===== config.mk =====
export PLATFORM = asap7
export DESIGN_NAME = mem_port_arbiter
export DESIGN_NICKNAME = d
export VERILOG_FILES = /design/src/rtl/mem_arb_pkg.sv /design/src/rtl/mem_arb_tag_pipe.sv /design/src/rtl/mem_port_arbiter.sv
export SDC_FILE = /design/constraint.sdc
export NUM_CORES = 1
export LEC_CHECK = 0
export ABC_CLOCK_PERIOD_IN_PS = 190
export BUFFER_PORTS_ARGS = -buffer_cell BUFx4_ASAP7_75t_R
export CELL_PAD_IN_SITES_DETAIL_PLACEMENT = 2
export CELL_PAD_IN_SITES_GLOBAL_PLACEMENT = 2
export CORE_UTILIZATION = 12
export CORNER = BC
export CTS_BUF_LIST = BUFx16f_ASAP7_75t_R
export CTS_CLUSTER_SIZE = 28
export DETAILED_ROUTE_END_ITERATION = 7
export HOLD_SLACK_MARGIN = 5.0
export PLACE_DENSITY = 0.87
export REMOVE_ABC_BUFFERS = 1
export SKIP_LAST_GASP = 1
export SYNTH_ARGS = -nofsm -noshare
export SYNTH_HDL_FRONTEND = slang
export SYNTH_SLANG_ARGS = --single-unit

===== constraint.sdc =====
# times in ps, capacitances in fF
create_clock -name clk -period 190 [get_ports clk]
set_input_delay 38 -clock clk [delete_from_list [all_inputs] [get_ports clk]]
set_output_delay 38 -clock clk [all_outputs]
set_load 2 [all_outputs]

===== src/rtl/mem_arb_pkg.sv =====
// Shared types and widths for the memory port arbiter and its tag pipeline.
package mem_arb_pkg;

  localparam int ADDR_W = 16;
  localparam int DATA_W = 16;

  typedef enum logic {
    FETCH = 1'b0,
    LOAD  = 1'b1
  } reqId_t;

  typedef enum logic {
    NORMAL      = 1'b0,
    FETCH_BOOST = 1'b1
  } arbState_t;

endpackage


===== src/rtl/mem_arb_tag_pipe.sv =====
// Read-tag delay line: one {valid, id} entry enters per cycle and leaves RD_LAT cycles later,
// aligned with the memory read data. kill_fetch drops every fetch tag still in flight.
module mem_arb_tag_pipe
  import mem_arb_pkg::*;
#(
  parameter int RD_LAT = 2
) (
  input  logic   clk,
  input  logic   rst,
  input  logic   push_valid,
  input  reqId_t push_id,
  input  logic   kill_fetch,
  output logic   pop_valid,
  output reqId_t pop_id
);

  logic [RD_LAT-1:0] tagValid;
  logic [RD_LAT-1:0] tagIsLoad;
  logic [RD_LAT-1:0] validIn;
  logic [RD_LAT-1:0] isLoadIn;

  generate
    for (genvar gi = 0; gi < RD_LAT; gi++) begin : gStage
      if (gi == 0) begin : gHead
        assign validIn[gi]  = push_valid;
        assign isLoadIn[gi] = (push_id == LOAD);
      end else begin : gBody
        assign validIn[gi]  = tagValid[gi-1] && !(kill_fetch && !tagIsLoad[gi-1]);
        assign isLoadIn[gi] = tagIsLoad[gi-1];
      end
    end
  endgenerate

  always_ff @(posedge clk) begin
    if (rst) begin
      tagValid  <= '0;
      tagIsLoad <= '0;
    end else begin
      tagValid  <= validIn;
      tagIsLoad <= isLoadIn;
    end
  end

  // A fetch tag leaving in the flush cycle belongs to the abandoned stream as well.
  assign pop_valid = tagValid[RD_LAT-1] && !(kill_fetch && !tagIsLoad[RD_LAT-1]);
  assign pop_id    = tagIsLoad[RD_LAT-1] ? LOAD : FETCH;

endmodule


===== src/rtl/mem_port_arbiter.sv =====
// Single-port memory arbiter for fetch, load and store; priority store > load > fetch.
// Define MEM_ARB_FETCH_STARVE_EN to add the fetch-starvation boost FSM.
module mem_port_arbiter
  import mem_arb_pkg::*;
#(
  parameter int RD_LAT     = 2,
  parameter int STARVE_MAX = 4
) (
  input  logic              clk,
  input  logic              rst,
  input  logic              f_req,
  input  logic [ADDR_W-1:0] f_addr,
  output logic              f_gnt,
  output logic              f_rvalid,
  output logic [DATA_W-1:0] f_rdata,
  input  logic              l_req,
  input  logic [ADDR_W-1:0] l_addr,
  output logic              l_gnt,
  output logic              l_rvalid,
  output logic [DATA_W-1:0] l_rdata,
  input  logic              s_req,
  input  logic [ADDR_W-1:0] s_addr,
  input  logic [DATA_W-1:0] s_data,
  output logic              s_gnt,
  input  logic              flush,
  output logic              m_ren,
  output logic              m_wen,
  output logic [ADDR_W-1:0] m_addr,
  output logic [DATA_W-1:0] m_wdata,
  input  logic [DATA_W-1:0] m_rdata
);

  generate
    if (RD_LAT < 1 || RD_LAT > 4 || STARVE_MAX < 1 || STARVE_MAX > 15) begin : gBadParam
      $error("mem_port_arbiter: RD_LAT must be 1..4 and STARVE_MAX 1..15");
    end
  endgenerate

  logic   fEligible;
  logic   boost;
  logic   popValid;
  reqId_t popId;

  assign fEligible = f_req && !flush;

`ifdef MEM_ARB_FETCH_STARVE_EN
  localparam logic [3:0] STARVE_LIM = 4'(STARVE_MAX);

  arbState_t  stateReg, stateNext;
  logic [3:0] starveCnt, starveCntNext;

  always_comb begin
    starveCntNext = starveCnt;
    stateNext     = stateReg;
    if (f_gnt || flush) begin
      starveCntNext = '0;
    end else if (f_req && starveCnt != 4'hF) begin
      starveCntNext = starveCnt + 4'd1;
    end
    case (stateReg)
      NORMAL:      if (starveCntNext == STARVE_LIM) stateNext = FETCH_BOOST;
      FETCH_BOOST: if (f_gnt || flush) stateNext = NORMAL;
      default:     stateNext = NORMAL;
    endcase
  end

  always_ff @(posedge clk) begin
    if (rst) begin
      starveCnt <= '0;
      stateReg  <= NORMAL;
    end else begin
      starveCnt <= starveCntNext;
      stateReg  <= stateNext;
    end
  end

  assign boost = (stateReg == FETCH_BOOST);
`else
  assign boost = 1'b0;
`endif

  always_comb begin
    s_gnt = 1'b0;
    l_gnt = 1'b0;
    f_gnt = 1'b0;
    if (!rst) begin
      if (boost && fEligible) f_gnt = 1'b1;
      else if (s_req)         s_gnt = 1'b1;
      else if (l_req)         l_gnt = 1'b1;
      else if (fEligible)     f_gnt = 1'b1;
    end
  end

  always_comb begin
    m_ren   = l_gnt || f_gnt;
    m_wen   = s_gnt;
    m_addr  = '0;
    m_wdata = '0;
    if (s_gnt) begin
      m_addr  = s_addr;
      m_wdata = s_data;
    end else if (l_gnt) begin
      m_addr = l_addr;
    end else if (f_gnt) begin
      m_addr = f_addr;
    end
  end

  mem_arb_tag_pipe #(
    .RD_LAT(RD_LAT)
  ) uTagPipe (
    .clk       (clk),
    .rst       (rst),
    .push_valid(l_gnt || f_gnt),
    .push_id   (l_gnt ? LOAD : FETCH),
    .kill_fetch(flush),
    .pop_valid (popValid),
    .pop_id    (popId)
  );

  assign f_rvalid = !rst && popValid && (popId == FETCH);
  assign l_rvalid = !rst && popValid && (popId == LOAD);
  assign f_rdata  = f_rvalid ? m_rdata : '0;
  assign l_rdata  = l_rvalid ? m_rdata : '0;

endmodule


==> out/metrics.cfg, run 1 <==
[floorplan]
fp-row-count = 34
start_util_pct = 12.5
core_area_um2 = 86.3
die_h_um = 11.5
ioPinCount = 157
die_area_um2 = 132
die_w_um = 11.5

[timing]
timing.final.hold_violations = 0
max_slew_margin_pct = 89.7
worst_pin_slew_ps = 32.9
tns_ps = 0
slew_violations = 0
finalCritPeriodShare_pct = 98.9
setup_viol = 0
whs_ps = 25.2
fmax_mhz = 5320
min_period_ps = 188
rsz0062_at_grt = true
fin_skew_ps = 0.645
setup_slack_ps = 2.08

[routing]
wl_m4_um = 179
dr_wl_m3_um = 288
drt_wl_total_um = 742
drtPass1Iterations = 2
drtIter0Drc = 26
final_antenna_net_count = 0
via_count = 1795
routed_via_density = 5.44
drc = 0
wl_m2_um = 224
routedWlPerCell_um = 2.25

[cells_and_area]
fillers = 529
multi_input_comb_area_um2 = 8.41
finish.utilization_pct = 36.3
layout.cells.non_filler = 330
nets = 350
antenna_cells = 0
final_area_um2 = 31.3
area_growth_pct = 191
sequential_cell_area_um2 = 1.17
drive_gt1_share_pct = 91.2

[power_and_ir_drop]
total_power_uw = 353
power-per-cell-area_nw_per_um2 = 11300
leakage_nw = 24.5
peakVddDrop_uv = 3900

[place]
place_area_um2 = 28.2
dpl.hpwl_um = 616
placed_cells = 315
port_buffers = 156
routabilityCongestion = 0.555
dp_slack_ps = -5.17

[setup_path]
cp_slowest_cell = AND4x2
path_class = primary input to output port
start_kind = primary input
worstPathCellList = BUFx6f -> NOR2x2 -> AND4x2 -> BUFx3 -> BUFx6f -> AO222x2 -> BUFx6f
worstPathArrival_ps = 150
critPathMaxStageDelay_ps = 30
cp.required_ps = 152
cp_max_fo = 5
end_kind = output port
critPathMostFrequentCell = BUFx6f

[global_route]
grt_usage_pct = 6.24
grt_start_max_net_pins = 20
grt_pass1_vias = 1930
grt_pass1_wl_um = 1050
grt_overflow_total = 0

[yosys]
syn_inst = 94
ys.flop_type = DFFHQNx1
mappedNetlistArea_um2 = 10.8
synth_top_cell_by_area = AND2x2
yosysWarnings = 1
yosysUniqueCellTypes = 18
synthArstFlopShare_pct = 0
synthTopCellsByCount = 34 x AND2x2, 17 x AND3x1, 16 x AO222x2, 4 x DFFHQNx1, 4 x INVx1
yosysSeqAreaShare_pct = 10.8
syn_avg_cell_area_um2 = 0.114
synth.most_common_cell = AND2x2
yosys.area.top_type_share_pct = 27.6
synth_area_leaders = AND2x2 28%, AO222x2 26%, AND3x1 14%, DFFHQNx1 11%, BUFx6f 2.7%
synth.ff_latch_count = 4

[flow_run]
max-cap-violations = 0

[outcome]
status = complete, no violations

[clocking]
cts_made_buffers = 3
cts-root-buf = BUFx16f
cts_tree = built
cts_max_path_buffers = 2
clk_latency_ps = 26
clock_sinks = 4
path_clk_slew_ps = 5
htree_levels = 1

[hold_path]
hold_class = primary input to flip-flop

## worst max-delay path, delay by kind of cell
kind            cells  cell delay (ps)
simple gates        2               38
buf+inv             4               51
compound gates      1               21
## power by group
group | internal, mW | switching (mW) | total [mW]
Sequential | 0.0336 | 0.000752 | 0.0343
Clock | 0.143 | 0.0263 | 0.169
Combinational | 0.103 | 0.0461 | 0.149
Total | 0.279 | 0.0732 | 0.353
## kinds of logic after synthesis
family | after synthesis | synth area share [%]
and+or+nand+nor | 58 | 48.6
AOI/OAI and AO/OA | 17 | 27.6
buffers and inverters | 15 | 12.9
DFF | 4 | 10.8
## worst paths after layout
check / slack [ps] / from / cells past startpoint / endpoint
worst max-delay path: 2 / s_req / 7 / m_addr[0]
worst min register to register: 31 / uTagPipe.tagValid[0] / 1 / uTagPipe.tagValid[1]
worst max register to register: 126 / uTagPipe.tagIsLoad[0] / 1 / uTagPipe.tagValid[1]
worst min-delay path: 25 / flush / 2 / uTagPipe.tagValid[1]
## cell type report
| type | count | share of cell area (%) |
|---|---|---|
| timing repair buffer | 174 | 59.0 |
| inverter | 5 | 0.978 |
| sequential | 4 | 3.72 |
| clock buffer | 3 | 3.07 |
| multi-input combinational | 76 | 26.9 |
| tap | 68 | 6.33 |
## routing by layer
metal,share of wire (%),global-route usage (%),vias to the layer above
M1,-,-,693
M6,0,0,0
M4,24,8.69,51
M7,0,0,-
M2,30,10.1,846
M3,39,9.73,205
M5,6.7,2.99,0
## cells in the final DEF (no fill, tap or decap)
master / count
AND2x2: 33
AND2x4: 2
AND3x1: 16
AND3x2: 1
AND4x2: 3
AO222x2: 16
AOI211x1: 1
BUFx16f: 3
BUFx3: 10
BUFx4: 132
BUFx4f: 18
BUFx6f: 14
DFFHQNx1: 4
INVx1: 1
INVx2: 3
INVx4: 1
NOR2x1: 1
NOR2x2: 1
OR2x2: 2
## sequential cells by signal (all words and copies together), names as in the netlist
signal,count
uTagPipe.tagValid,2
uTagPipe.tagIsLoad,2
## what timing repair did
action	in CTS	in global routing
pin swaps	0	11
setup buffers	0	8
gates cloned	1	3
gates resized for setup	2	48
endpoints found under the setup margin	32	45
hold buffers	0	0
(Power assumes the default switching activity.)
==> run 2: changes to the inputs <==
--- a/config.mk
+++ b/config.mk
@@ -7,11 +7,10 @@
 export LEC_CHECK = 0
 export ABC_CLOCK_PERIOD_IN_PS = 190
 export BUFFER_PORTS_ARGS = -buffer_cell BUFx4_ASAP7_75t_R
-export CELL_PAD_IN_SITES_DETAIL_PLACEMENT = 2
-export CELL_PAD_IN_SITES_GLOBAL_PLACEMENT = 2
-export CORE_UTILIZATION = 12
+export CELL_PAD_IN_SITES_DETAIL_PLACEMENT = 1
+export CELL_PAD_IN_SITES_GLOBAL_PLACEMENT = 1
+export CORE_UTILIZATION = 17
 export CORNER = BC
-export CTS_BUF_LIST = BUFx16f_ASAP7_75t_R
 export CTS_CLUSTER_SIZE = 28
 export DETAILED_ROUTE_END_ITERATION = 7
 export HOLD_SLACK_MARGIN = 5.0
==> run 2 against run 1 <==
Critical path depth decreased by 1. Cell count decreased by 5.8%. Register-to-register slack improved by 2 ps. Global-route usage increased by 1.4 points. Critical path type unchanged. Sequential share of layout area increased by 0.30 points. Fmax about the same. Sequential cell count unchanged. Setup slack improved by 0.061 ps. Hold slack improved by 5.1 ps. Combinational power decreased by 5%. Largest cell class unchanged. Clock-buffer cell count unchanged. Die area decreased by 25%.
==> out/metrics.cfg, run 2 (same netlist as run 1, synthesis figures left out) <==
[timing]
worst_pin_slew_ps = 29.7
slew_violations = 0
timing.final.hold_violations = 0
min_period_ps = 188
setup_viol = 0
tns_ps = 0
fmax_mhz = 5320
setup_slack_ps = 2.14
finalCritPeriodShare_pct = 98.9
max_slew_margin_pct = 90.7
rsz0062_at_grt = true
whs_ps = 30.2
fin_skew_ps = 0.549

[clocking]
cts-root-buf = BUFx2
clock_sinks = 4
clk_latency_ps = 25
cts-hold-fix-buffers = 0
cts_made_buffers = 3
cts_max_path_buffers = 2
path_clk_slew_ps = 7
htree_levels = 1
cts_tree = built

[hold_path]
hold_start = flush
worstHoldEndpoint = uTagPipe.tagValid[1]
hold-path-cell-count = 2
hold_class = primary input to flip-flop

[place]
place_area_um2 = 27.8
placed_cells = 303
dpl.hpwl_um = 556
dp_slack_ps = -3.57
port_buffers = 156
routabilityCongestion = 0.626

[cells_and_area]
mostFrequentLayoutCells = 138 x BUFx4, 33 x AND2x2, 17 x AND3x1, 17 x BUFx4f, 16 x AO222x2
final_common_cell = BUFx4
nets = 341
area_growth_pct = 170
drive_gt1_share_pct = 89.7
layout.cells.non_filler = 311
antenna_cells = 0
final_area_um2 = 29.0
fillers = 436
reg.largest.list = uTagPipe.tagIsLoad x2, uTagPipe.tagValid x2

[setup_path]
path_class = primary input to output port
critPathMaxStageDelay_ps = 35
worstReg2RegEnd = uTagPipe.tagValid[1]
r2r_cells = 1
cp_slowest_cell = AND4x2
critPathBufInv = 4
cp_max_fo = 5
crit_family = buffers and inverters
end_kind = output port
worstPathCellList = BUFx4 -> INVx1 -> AND4x2 -> BUFx6f -> AO222x2 -> BUFx4f
start_kind = primary input
r2r_start = uTagPipe.tagIsLoad[0]
worstPathArrival_ps = 150
cp.required_ps = 152
r2r_slack_ps = 127

[power_and_ir_drop]
leakage_nw = 22.1
power.switching_uw = 57.4
p_comb_share_pct = 67.9
power-per-cell-area_nw_per_um2 = 7220
sw_frac_of_total_pct = 27.4
peakVddDrop_uv = 1400
pwr-share-clk_pct = 15.9
p_int_uw = 152
p_seq_share_pct = 16.3

[global_route]
grt_pass1_vias = 1820
grt_usage_pct = 7.62
grt_overflow_total = 0
grt_start_max_net_pins = 20
grt_pass1_wl_um = 949

[floorplan]
die_area_um2 = 99.1
die_w_um = 9.96
core_area_um2 = 61.7
start_util_pct = 17.4
die_h_um = 9.96
ioPinCount = 157
fp-row-count = 29

[routing]
drc = 0
dr_wl_m3_um = 241
routed_via_density = 5.48
drt_wl_total_um = 647
wl_m2_um = 225
routedWlPerCell_um = 2.08
drtIter0Drc = 22
final_antenna_net_count = 0
wl_m4_um = 151
drtPass1Iterations = 2
via_count = 1705

[flow_run]
max-cap-violations = 0

[outcome]
status = complete, no violations

run 2: cell type report:
| cell class | instances | area (um^2) | area share [%] |
|---|---|---|---|
| Clock buffer | 3 | 0.219 | 0.754 |
| Inverter | 5 | 0.248 | 0.854 |
| Multi-Input combinational cell | 76 | 8.40 | 28.9 |
| Sequential cell | 4 | 1.17 | 4.02 |
| Tap cell | 58 | 1.69 | 5.83 |
| Timing Repair Buffer | 165 | 17.3 | 59.6 |
run 2: through the flow:
| stage | total power [mW] | util [%] |
|---|---|---|
| after floorplan | 0.0698 | - |
| after global placement | 0.171 | 45.0 |
| after detailed placement | 0.172 | 45.0 |
| after CTS | 0.206 | 45.6 |
| after global routing | 0.217 | 47.0 |
| final | 0.210 | 47.0 |
run 2: how the worst max path moves through the flow:
stage / cells after the start / endpoint / from / slack (ps)
after floorplan: 3 / l_rdata[0] / rst / 19
after global placement: 5 / f_rdata[3] / rst / -3
after detailed placement: 5 / f_rdata[1] / rst / -4
after CTS: 6 / m_addr[11] / rst / -2
after global routing: 5 / l_rdata[3] / uTagPipe.tagIsLoad[1] / -2
final: 6 / m_addr[14] / l_req / 2
run 2: timing repair:
action,in CTS,in global routing
gates resized for setup,1,28
gates cloned,1,3
setup buffers,0,1
pin swaps,1,3
hold endpoints to repair,0,0
setup endpoints to repair,32,45
run 2: per-layer routing:
layer	track usage (%)	share of wire, %
M6	0	0
M3	11.7	37
M4	9.18	23
M7	0	0
M5	2.72	4.3
M2	14.6	35
run 2: power by group through the flow:
stage	combinational, mW	clock [mW]	sequential [mW]
global placement	0.136	0	0.0346
finish	0.142	0.0333	0.0341
global route	0.147	0.0359	0.0341
CTS	0.138	0.0340	0.0341
detailed placement	0.137	0	0.0346
floorplan	0.0352	0	0.0346
==> run 3: changes to the inputs <==
==> constraint.sdc (replaced) <==
# times in ps, capacitances in fF
create_clock -name clk -period 190 [get_ports clk]
set_input_delay 0 -clock clk [delete_from_list [all_inputs] [get_ports clk]]
set_output_delay 0 -clock clk [all_outputs]
set_load 2 [all_outputs]
==> run 3 against run 2 <==
Total power fell by 2.4%. Die area did not move. Cell count down 1.6%. Sequential share of layout area rose by 0.17 points. Register-to-register slack hardly changed. Setup slack improved by 25 ps. Sequential power barely moved. Routed wire length shrank 5.6%. Non-clock buffer count shrank 4. Combinational power decreased by 4%. Largest cell class unchanged. Largest power group unchanged. Highest routed layer unchanged.
==> out/metrics.cfg, run 3 (same netlist as run 1, synthesis figures left out) <==
[clocking]
path_clk_slew_ps = 7
clock_sinks = 4
cts_made_buffers = 3
htree_levels = 1
post_cts_resized = 0
cts_tree = built
cts_max_path_buffers = 2
cts-root-buf = BUFx2
clk_latency_ps = 25

[floorplan]
die_area_um2 = 99.1
die_h_um = 9.96
fp-row-count = 29
core_area_um2 = 61.7
ioPinCount = 157
start_util_pct = 17.4
die_w_um = 9.96

[routing]
routedWlPerCell_um = 2.00
routed_via_density = 5.61
drtIter0Drc = 23
final_antenna_net_count = 0
drc = 0
wl_m2_um = 205
wl_m4_um = 155
dr_wl_m3_um = 219
drt_wl_total_um = 611
via_count = 1718
drtPass1Iterations = 3

[setup_path]
r2r_slack_ps = 127
cp.required_ps = 190
cp_slowest_cell = AND3x1
worstPathArrival_ps = 163
end_kind = output port
r2r_start = uTagPipe.tagIsLoad[0]
critPathMaxStageDelay_ps = 47
r2r_cells = 1
path_class = flip-flop to output port
cp_max_fo = 17
worstReg2RegEnd = uTagPipe.tagValid[1]
start_kind = flip-flop
worstPathCellList = INVx1 -> AND3x1 -> AND2x2 -> BUFx4

[global_route]
grt_pass1_vias = 1795
grt_usage_pct = 7.61
grt_pass1_wl_um = 942
grt_start_max_net_pins = 20
grt_overflow_total = 0

[outcome]
status = complete, no violations

[place]
dp_slack_ps = 41.3
dpl.hpwl_um = 543
port_buffers = 156
routabilityCongestion = 0.583
placed_cells = 298

[power_and_ir_drop]
leakage_nw = 20.5
peakVddDrop_uv = 1430
power-per-cell-area_nw_per_um2 = 7360

[timing]
slew_violations = 0
setup_viol = 0
fin_skew_ps = 0.712
tns_ps = 0
max_slew_margin_pct = 71.3
timing.final.hold_violations = 0
setup_slack_ps = 27.0
fmax_mhz = 6140
rsz0062_at_grt = false
worst_pin_slew_ps = 91.7
finalCritPeriodShare_pct = 85.8
min_period_ps = 163
whs_ps = 7.47

[hold_path]
worstHoldEndpoint = uTagPipe.tagIsLoad[0]
hold_start = l_req
hold-path-cell-count = 3
hold_class = primary input to flip-flop

[cells_and_area]
antenna_cells = 0
finish.utilization_pct = 45.0
layout.cells.non_filler = 306
fillers = 444
reg.largest.list = uTagPipe.tagIsLoad x2, uTagPipe.tagValid x2
nets = 336
final_common_cell = BUFx4
mostFrequentLayoutCells = 156 x BUFx4, 34 x AND2x2, 17 x AND3x1
drive_gt1_share_pct = 88.7
area_growth_pct = 158

[flow_run]
max-cap-violations = 0

[run 3: changes by cell type in the layout (fill, tap and decap cells not counted)]
cell    before  now
AND2x2      33   34
AND2x4       2    1
AND4x1       0    1
AND4x2       3    1
BUFx2        3    8
BUFx3        4    0
BUFx4      138  156
BUFx4f      17    0
BUFx6f       6    0
INVx1        3    4
INVx2        2    1
[run 3: critical path, delay by kind of cell (launching register included)]
kind,cells,cell delay [ps]
AND/OR/NAND/NOR,2,72
flip-flops,1,36
buffers and inverters,2,26
[run 3: cell type report]
type                            instances  area, um^2  share of cell area (%)
Clock buffer                            3       0.219                   0.787
Timing Repair Buffer                  161        16.3                    58.6
Multi-Input combinational cell         75        8.21                    29.5
Inverter                                5       0.233                   0.839
Sequential cell                         4        1.17                    4.20
Tap cell                               58        1.69                    6.08
[run 3: what timing repair did]
action	CTS	global route
setup buffers	0	0
hold endpoints to repair	3	0
hold buffers	5	0
[run 3: per-layer routing]
| layer | GRT usage [%] | vias to the layer above | share of wire (%) |
|---|---|---|---|
| M6 | 0 | 0 | 0 |
| M1 | - | 662 | - |
| M7 | 0 | - | 0 |
| M3 | 11.7 | 199 | 36 |
| M4 | 8.97 | 41 | 25 |
| M2 | 14.2 | 816 | 34 |
| M5 | 3.24 | 0 | 5.1 |
[run 3: how the worst max path moves through the flow]
stage / cells after the start / slack [ps] / start / to
2_1_floorplan: 3 / 75 / uTagPipe.tagIsLoad[1] / l_rdata[0]
3_3_place_gp: 5 / 42 / s_req / m_addr[0]
3_5_place_dp: 5 / 41 / s_req / m_addr[11]
4_1_cts: 4 / 24 / uTagPipe.tagIsLoad[1] / l_rdata[3]
5_1_grt: 4 / 18 / uTagPipe.tagIsLoad[1] / l_rdata[3]
6_report: 4 / 27 / uTagPipe.tagIsLoad[1] / l_rdata[3]
[run 3: power breakdown]
group / internal, mW / total, mW / switching (mW)
clock: 0.0208 / 0.0337 / 0.0129
combinational: 0.0953 / 0.137 / 0.0415
sequential: 0.0334 / 0.0340 / 0.000593
[run 3: stage by stage]
step / total power, mW / area (um^2)
after global placement: 0.168 / 27.2
final: 0.205 / 27.8
after floorplan: 0.0698 / 9.61
after detailed placement: 0.170 / 27.2
after global routing: 0.213 / 27.8
after CTS: 0.206 / 27.8
